File: src/rtl/pcs_pkg.sv
// pcs_pkg: 1000BASE-X PCS definitions shared by the transmit ordered-set generator
// and the receive synchroniser (code-group constants and state enums).
package pcs_pkg;

    localparam logic [7:0] K28_5  = 8'hBC;
    localparam logic [7:0] K_SOP  = 8'hFB;
    localparam logic [7:0] K_EOP  = 8'hFD;
    localparam logic [7:0] K_CARR = 8'hF7;
    localparam logic [7:0] K_ERR  = 8'hFE;
    localparam logic [7:0] D16_2  = 8'h50;
    localparam logic [7:0] D5_6   = 8'hC5;

    // Each tx state names the code group currently on xcvr_txd.
    typedef enum logic [2:0] {
        TX_IDLE_K,
        TX_IDLE_D,
        TX_SOP,
        TX_DATA,
        TX_EOP_T,
        TX_EOP_R,
        TX_EOP_R_ALIGN,
        TX_EXTEND
    } tx_state_e;

    typedef enum logic [1:0] {
        RX_LOSS_OF_SYNC,
        RX_COMMA_DETECT,
        RX_ACQUIRE_SYNC,
        RX_SYNC_ACQUIRED
    } rx_sync_state_e;

    function automatic logic tx_state_busy(input tx_state_e s);
        return !(s == TX_IDLE_K || s == TX_IDLE_D);
    endfunction

endpackage

File: src/rtl/pcs_tx_counters.sv
// pcs_tx_counters: saturating frame-completed and frame-aborted counters for the
// PCS transmit path, each advanced by a single-cycle increment strobe.
module pcs_tx_counters
    import pcs_pkg::*;
#(
    parameter int CNT_W = 16
) (
    input  logic             clk,
    input  logic             reset_n,
    input  logic             frame_inc,
    input  logic             abort_inc,
    output logic [CNT_W-1:0] frame_cnt,
    output logic [CNT_W-1:0] abort_cnt
);

    logic [CNT_W-1:0] frame_q, frame_d;
    logic [CNT_W-1:0] abort_q, abort_d;

    always_comb begin
        frame_d = frame_q;
        abort_d = abort_q;
        if (frame_inc && frame_q != '1) begin
            frame_d = frame_q + 1'b1;
        end
        if (abort_inc && abort_q != '1) begin
            abort_d = abort_q + 1'b1;
        end
    end

    always_ff @(posedge clk) begin
        if (!reset_n) begin
            frame_q <= '0;
            abort_q <= '0;
        end else begin
            frame_q <= frame_d;
            abort_q <= abort_d;
        end
    end

    assign frame_cnt = frame_q;
    assign abort_cnt = abort_q;

endmodule

File: src/rtl/pcs_tx_ordered_set.sv
// pcs_tx_ordered_set: 1000BASE-X PCS transmit ordered-set generator, GMII bytes in,
// code group + K flag out. Define PCS_TX_CARRIER_EXT_EN for carrier extension and /I1/ fix-up.
module pcs_tx_ordered_set
    import pcs_pkg::*;
#(
    parameter int         CNT_W      = 16,
    parameter logic [7:0] IDLE_D     = D16_2,
    parameter logic [7:0] IDLE_D_FIX = D5_6
) (
    input  logic             clk,
    input  logic             reset_n,
    input  logic [7:0]       mac_txd,
    input  logic             mac_tx_en,
    input  logic             mac_tx_er,
    input  logic             xcvr_tx_ready,
    output logic [7:0]       xcvr_txd,
    output logic             xcvr_tx_datak,
    output logic             tx_even,
    output logic             tx_busy,
    output logic [CNT_W-1:0] frame_cnt,
    output logic [CNT_W-1:0] abort_cnt
);

    tx_state_e  state_q, state_d;
    logic [7:0] txd_q, txd_d;
    logic       datak_q, datak_d;
    logic       even_q, even_d;
    logic       pend_q, pend_d;
    logic       hold_q, hold_d;
    logic       fix_q, fix_d;
    logic       sop_ok;
    logic       frame_inc, abort_inc;
`ifdef PCS_TX_CARRIER_EXT_EN
    localparam logic [7:0] CARR_EXT_TXD = 8'h0F;
    logic       ext_q, ext_d;
`endif

    // hold_q: tx_en has stayed high since the transceiver dropped ready, so that frame stays suppressed.
    always_comb begin
        state_d   = state_q;
        even_d    = ~even_q;
        pend_d    = 1'b0;
        hold_d    = mac_tx_en & (hold_q | ~xcvr_tx_ready);
        sop_ok    = mac_tx_en & ~hold_q;
        frame_inc = 1'b0;
        abort_inc = 1'b0;
`ifdef PCS_TX_CARRIER_EXT_EN
        ext_d     = 1'b0;
`endif
        if (!xcvr_tx_ready) begin
            abort_inc = tx_state_busy(state_q);
            state_d   = even_q ? TX_IDLE_D : TX_IDLE_K;
        end else begin
            case (state_q)
                TX_IDLE_K: begin
                    state_d = TX_IDLE_D;
                    pend_d  = sop_ok;
                end
                TX_IDLE_D: begin
                    state_d = (sop_ok || pend_q) ? TX_SOP : TX_IDLE_K;
                end
                TX_SOP, TX_DATA: begin
                    if (mac_tx_en) begin
                        state_d = TX_DATA;
                    end else begin
                        state_d   = TX_EOP_T;
                        frame_inc = 1'b1;
`ifdef PCS_TX_CARRIER_EXT_EN
                        ext_d     = mac_tx_er && (mac_txd == CARR_EXT_TXD);
`endif
                    end
                end
                TX_EOP_T: begin
`ifdef PCS_TX_CARRIER_EXT_EN
                    state_d = (ext_q && !mac_tx_en && mac_tx_er) ? TX_EXTEND : TX_EOP_R;
`else
                    state_d = TX_EOP_R;
`endif
                end
`ifdef PCS_TX_CARRIER_EXT_EN
                TX_EXTEND: begin
                    state_d = (!mac_tx_en && mac_tx_er) ? TX_EXTEND : TX_EOP_R;
                end
`endif
                TX_EOP_R: begin
                    state_d = even_q ? TX_EOP_R_ALIGN : TX_IDLE_K;
                end
                default: begin
                    state_d = TX_IDLE_K;
                end
            endcase
        end
    end

    // The code group is a pure decode of the next state, so it registers alongside it.
    always_comb begin
        txd_d   = K28_5;
        datak_d = 1'b1;
        fix_d   = 1'b0;
        case (state_d)
            TX_IDLE_D: begin
                txd_d   = fix_q ? IDLE_D_FIX : IDLE_D;
                datak_d = 1'b0;
            end
            TX_SOP: txd_d = K_SOP;
            TX_DATA: begin
                txd_d   = mac_tx_er ? K_ERR : mac_txd;
                datak_d = mac_tx_er;
            end
            TX_EOP_T: txd_d = K_EOP;
            TX_EOP_R, TX_EOP_R_ALIGN: txd_d = K_CARR;
`ifdef PCS_TX_CARRIER_EXT_EN
            TX_EXTEND: txd_d = (mac_txd == CARR_EXT_TXD) ? K_CARR : K_ERR;
`endif
            default: ;
        endcase
`ifdef PCS_TX_CARRIER_EXT_EN
        if (state_d == TX_EOP_R) begin
            fix_d = 1'b1;
        end else if (state_d != TX_IDLE_D) begin
            fix_d = fix_q;
        end
`endif
    end

    always_ff @(posedge clk) begin
        if (!reset_n) begin
            state_q <= TX_IDLE_K;
            txd_q   <= K28_5;
            datak_q <= 1'b1;
            even_q  <= 1'b1;
            pend_q  <= 1'b0;
            hold_q  <= 1'b0;
            fix_q   <= 1'b0;
        end else begin
            state_q <= state_d;
            txd_q   <= txd_d;
            datak_q <= datak_d;
            even_q  <= even_d;
            pend_q  <= pend_d;
            hold_q  <= hold_d;
            fix_q   <= fix_d;
        end
    end

`ifdef PCS_TX_CARRIER_EXT_EN
    always_ff @(posedge clk) begin
        if (!reset_n) begin
            ext_q <= 1'b0;
        end else begin
            ext_q <= ext_d;
        end
    end
`endif

    pcs_tx_counters #(.CNT_W(CNT_W)) u_counters (
        .clk       (clk),
        .reset_n   (reset_n),
        .frame_inc (frame_inc),
        .abort_inc (abort_inc),
        .frame_cnt (frame_cnt),
        .abort_cnt (abort_cnt)
    );

    assign xcvr_txd      = txd_q;
    assign xcvr_tx_datak = datak_q;
    assign tx_even       = even_q;
    assign tx_busy       = tx_state_busy(state_q);

endmodule
File: config.mk
export PLATFORM = ihp-sg13g2
export DESIGN_NAME = pcs_tx_ordered_set
export DESIGN_NICKNAME = d
export VERILOG_FILES = /design/src/rtl/pcs_pkg.sv /design/src/rtl/pcs_tx_counters.sv /design/src/rtl/pcs_tx_ordered_set.sv
export SDC_FILE = /design/constraint.sdc
export NUM_CORES = 1
export LEC_CHECK = 0
export BUFFER_PORTS_ARGS = -buffer_cell sg13g2_buf_4
export CAP_MARGIN = 15
export CORE_ASPECT_RATIO = 2
export CORE_MARGIN = 20
export CORE_UTILIZATION = 45
export DETAILED_ROUTE_END_ITERATION = 8
export PLACE_DENSITY = 0.8
export SLEW_MARGIN = 15
export SYNTH_ARGS = -nofsm -noshare
export SYNTH_HDL_FRONTEND = slang
export SYNTH_SLANG_ARGS = --single-unit
File: constraint.sdc
create_clock -name clk -period 1.4 [get_ports clk]
set_input_delay 0.07 -clock clk [delete_from_list [all_inputs] [get_ports clk]]
set_output_delay 0.07 -clock clk [all_outputs]
set_load 0.1 [all_outputs]
# ---- Word-level counts from Yosys, hierarchy flattened
# Index checks and enable logic that the tools add are counted.
dict set report word_totals {
  regBits 47
  latch_bits 0
  ramBits 0
  rom_bits 0
  output_inout_bits 43
  wordCells 51
  mem_count 0
}
dict set report classes {
  add_sub_neg 2
  n_mul 0
  div 0
  magnitude_cmp 0
  eq_ne 13
  shifts 0
  n_mux 13
  bitwise_logic 6
  reduce_logical 9
}
# operator count
set ops {}
lappend ops {{$pmux W8 S5} 1}
lappend ops {{$add A16 B1 Y16 const B} 2}
lappend ops {{$ne A16 B16 Y1 const B} 2}
lappend ops {{$eq A3 B3 Y1 const B} 5}
lappend ops {{$pmux W3 S5} 1}
lappend ops {{$eq A3 B2 Y1 const B} 4}
lappend ops {{$mux W3} 3}
lappend ops {{$mux W8} 1}
lappend ops {{$eq A3 B1 Y1 const B} 2}
lappend ops {{$mux W1} 5}
lappend ops {{$reduce_or A2 Y1} 2}
lappend ops {{$logic_not A3 Y1} 1}
lappend ops {{$not A1 Y1} 3}
lappend ops {{$reduce_and A3 Y1} 1}
lappend ops {{$and A1 B1 Y1} 2}
lappend ops {{$logic_and A1 B1 Y1} 2}
lappend ops {{$logic_or A1 B1 Y1} 2}
lappend ops {{$mux W2} 1}
lappend ops {{$pmux W1 S2} 1}
lappend ops {{$logic_not A1 Y1} 1}
lappend ops {{$or A1 B1 Y1} 1}

# ---- Depth between registers and ports, before layout
dict set report depth {
  word_depth 9
  depth_mapped 7
}

# ---- Cells and area by module
# A second synthesis with hierarchy kept.
dict set report unflattened {
  hier_cells 284
  hier_area_um2 4534.0
}
# mod n_inst cells_per_inst area_per_inst_um2 seq_area_each_um2
set by_module_without_submodules {}
lappend by_module_without_submodules {pcs_tx_counters 1 195 3158.9 1567.6}
lappend by_module_without_submodules {pcs_tx_ordered_set 1 89 1375.1 734.8}

# ---- Worst setup path before layout
# OpenSTA, ideal clock, no wires.
dict set report synth_path {
  path_type {reg2reg}
  startpoint {reg u_counters.abort_q[7] (netlist: u_counters.abort_cnt[7])}
  endpoint {reg u_counters.abort_q[3] (netlist: u_counters.abort_cnt[3])}
  setup_ps 124
  arrival_ps 1397
  setup_slack_ps -121
  path_stages_with_launch 7
  n_path_buf 0
  synth_period_minus_slack_ps 1521
  cell_sequence {dfrbpq_1 > nand4_1 > nor3_1 > a21oi_1 > nand2_1 > xor2_1 > nor2_1}
}
dict set report synth_via {
  elab_chain_len 2
}
# element line
set synth_lines {}
lappend synth_lines {{start, declared} pcs_tx_counters.sv:17} ;# logic [CNT_W-1:0] abort_q, abort_d;
lappend synth_lines {{start signal, assigned} pcs_tx_counters.sv:36} ;# abort_q <= abort_d;
lappend synth_lines {{$ne A16 B16 Y1} pcs_tx_counters.sv:25} ;# if (abort_inc && abort_q != '1) begin
lappend synth_lines {{$logic_and A1 B1 Y1} pcs_tx_counters.sv:25}
# Every way passes these cells.
# A chain may end at the register's enable or synchronous reset.

# ---- Final worst setup path
dict set report layout_path {
  startpoint {reg state_q[1]}
  endpoint {reg u_counters.frame_q[12] (netlist: u_counters.frame_cnt[12])}
}
dict set report layout_via {
  elab_chain_len 5
  word_cells_on_any_way 6
  cone_classes {2 x eq/ne; 2 x mux; 2 x reduce/logical}
}
# element line
set layout_lines {}
lappend layout_lines {{start, declared} pcs_tx_ordered_set.sv:24} ;# tx_state_e state_q, state_d;
lappend layout_lines {{start signal, assigned} pcs_tx_ordered_set.sv:136} ;# state_q <= state_d;
lappend layout_lines {{$eq A3 B2 Y1} pcs_tx_ordered_set.sv:54} ;# case (state_q)
lappend layout_lines {{$reduce_or A2 Y1 *} pcs_tx_ordered_set.sv:54}
lappend layout_lines {{$mux W1 *} pcs_tx_ordered_set.sv:54}
lappend layout_lines {{$mux W1 *} pcs_tx_ordered_set.sv:50} ;# if (!xcvr_tx_ready) begin
lappend layout_lines {{$logic_and A1 B1 Y1 *} pcs_tx_counters.sv:22} ;# if (frame_inc && frame_q != '1) begin
lappend layout_lines {{end signal, assigned} pcs_tx_counters.sv:35} ;# frame_q <= frame_d;
lappend layout_lines {{end, declared} pcs_tx_counters.sv:16} ;# logic [CNT_W-1:0] frame_q, frame_d;
# Mark *: on every way between the ends. The rest lies on a longest branch, timed or not.

==> results.toml <==
[global_routing]
number_of_antenna_violations_at_the_first_check_in_global_routing = 0
global_route.overflow_total = 0
global_route_wire_length_before_repair_microns = 13200
grt_pass1_vias = 1998
grt_max_degree = 9
grtUsageTotal_pct = 6.43

[cells_and_area]
num-nets-final = 378
insertedDiodeCount = 0
layout_common_cells = "65 x sg13g2_buf_4, 47 x sg13g2_tiehi, 33 x sg13g2_nor2_1"
areaGrowthSynthToFinish_pct = 34.3
layout_commonest_cell = "sg13g2_buf_4"
final_core_util_pct = 62.6
final_layout_size_suffix_gt1_share_pct = 23.8
layout.cell_area.non_filler_sq_um = 5600

[detailed_routing]
drt_pre_antenna_iters = 4
remaining_drc_errors = 0
routed-via-count = 2046
count_of_nets_left_with_antenna_violations_after_detail_routing = 0
initial_drt_markers = 95
via_per_inst = 5.53
wl_per_cell_microns = 22.8
wl_microns = 8420

[die]
dieWidth_microns = 108
floorplan.io_pins = 56
floorplan.die_area_sq_um = 19000
fp.coreArea_sq_um = 8950
rows = 35
die_y_microns = 176
floorplan.tapcells = 0
initial_core_util_pct = 46.6

[worst_setup_path]
timing.critical_path.fanout_max = 6
setup.worst_path.start_class = "register"
end_kind = "register"
cp.arrival_ns = 1.39
critical_path_class = "register to register"
worst-endpoint-required_ns = 1.51

[synthesis]
synth-seq-area-share_pct = 55.2
synthesis.yosys.warnings = 1
synth_top_cell_area_share_pct = 55.2
synthDistinctLibCells = 30
synth_area_sq_um = 4170
postSynthCellCount = 245
yosys-top-cells-area = "sg13g2_dfrbpq_1 55%, sg13g2_nor2_1 5.7%, sg13g2_o21ai_1 3.9%"
yosys_register_bits = 47
ys.flop_type = "sg13g2_dfrbpq_1"
synthDominantAreaCellType = "sg13g2_dfrbpq_1"
post_synth.cell_area_avg_sq_um = 17.0

[placed_design]
gp_congestion = 0.508
port-buffer-count = 55
post_detailed_placement_cell_area_sq_um = 5370
final_hpwl_from_detailed_placement_microns = 6800

[timing]
fanout_violations = 0
tightestPinTransition_ns = 0.331
finalHoldViolations = 0
setup-tns-final_ns = 0
period_needed_ns = 1.28
finalHoldWorstSlack_ns = 0.0335
unrepaired_setup_endpoints_after_global_routing = "yes"
fmax_ghz = 0.783
finalClockSkew_ns = 0.00456
layout_worst_path_cycle_share_pct = 91.3
slew_headroom_pct = 86.8
count_of_final_setup_violators = 0
maxSlewViolCount = 0

[run]
drv_cap = 0

[cts]
cts.htree.levels = 3
clk_pin_slew_worst_paths_ns = 0.05
tritoncts_clock_tree = "done"
clkLatencyLatePin_ns = 0.23
postCtsResizedCells = 0
buffers_from_clock_root_to_sink_at_most = 2
numCtsBuffers = 9
tritoncts_num_sinks = 47
cts-root-buf = "sg13g2_buf_4"

[pwr]
power.leakage_nw = 237
worst_ir_drop_on_vdd_mv = 4.74
power_per_cell_area_nw_per_um2 = 471
power_mw = 2.64

[hold_path]
min_path_type = "input pin to register"

[outcome]
outcome = "complete, no violations"
what timing repair did:
item	4_1_cts	5_1_grt
hold endpoints to repair	2	1
setup endpoints to repair	0	3
hold buffers	1	1
setup buffers	0	2
cells by family after synthesis:
logic type                synth area share [%]
and+or+nand+nor                           27.3
AOI/OAI and AO/OA                         9.04
muxes                                    0.435
buffers and inverters                     2.65
DFF                                       55.2
other                                    0.174
xor gates and xnor gates                  5.22
metrics by stage:
stage | std cells | setup slack, ns
2_1_floorplan | 291 | 0.0223
3_3_place_gp | 350 | 0.135
3_5_place_dp | 350 | 0.0626
4_1_cts | 367 | 0.0384
5_1_grt | 370 | -0.00218
6_report | 370 | 0.122
cells in the mapped netlist (all sizes together), types with 7 or more instances:
library cell and instances:
o21ai 18, and2 12, a21oi 16, nor3 12, nor2 33, nand3 11
inv 12, nand2 17, nand4 7, dfrbpq 47, xnor2 9
where the power goes:
group	switching [mW]	internal, mW
sequential	0.00906	1.83
clock	0.297	0.286
combinational	0.153	0.0667
critical path: stages (launching register included):
cell             delay [ns]
sg13g2_dfrbpq_1        0.21
sg13g2_nor2b_2         0.17
sg13g2_nand3_1         0.18
sg13g2_nor4_2          0.24
sg13g2_nand4_1         0.16
sg13g2_xor2_1          0.13
sg13g2_nor2_1          0.06
cell type report:
cell class                 instances  area, sq um
clock inverter                     1         5.44
timing repair buffer              69          927
clock buffer                      15          174
sequential                        47         2340
inverter                          12         65.3
tie                               47          341
fill                             483         3350
multi-input combinational        179         1750
final timing paths:
| path | startpoint | to | slack [ns] | cells after the start |
|---|---|---|---|---|
| worst min-delay path | mac_txd[4] | xcvr_txd[4] | 0.03 | 2 |
| worst max-delay path | state_q[1] | u_counters.frame_cnt[12] | 0.12 | 6 |
| worst max register to register | state_q[1] | u_counters.frame_cnt[12] | 0.12 | 6 |
| worst min register to register | u_counters.frame_cnt[3] | u_counters.frame_cnt[3] | 0.31 | 2 |
flip-flops by register name, indices dropped and copies added, names as in the netlist:
register / flops
xcvr_tx_datak: 1
pend_q: 1
state_q: 3
u_counters.frame_cnt: 16
xcvr_txd: 8
hold_q: 1
u_counters.abort_cnt: 16
tx_even: 1
routing by layer:
metal   up-vias  GRT usage, %  routed length [microns]
Metal5        -             0                        0
Metal4        0             0                      397
Metal3       70          7.62                     2840
Metal2      893          20.0                     5180
Metal1     1083             -                        -
No activity file was read; power rests on OpenSTA's default activity.
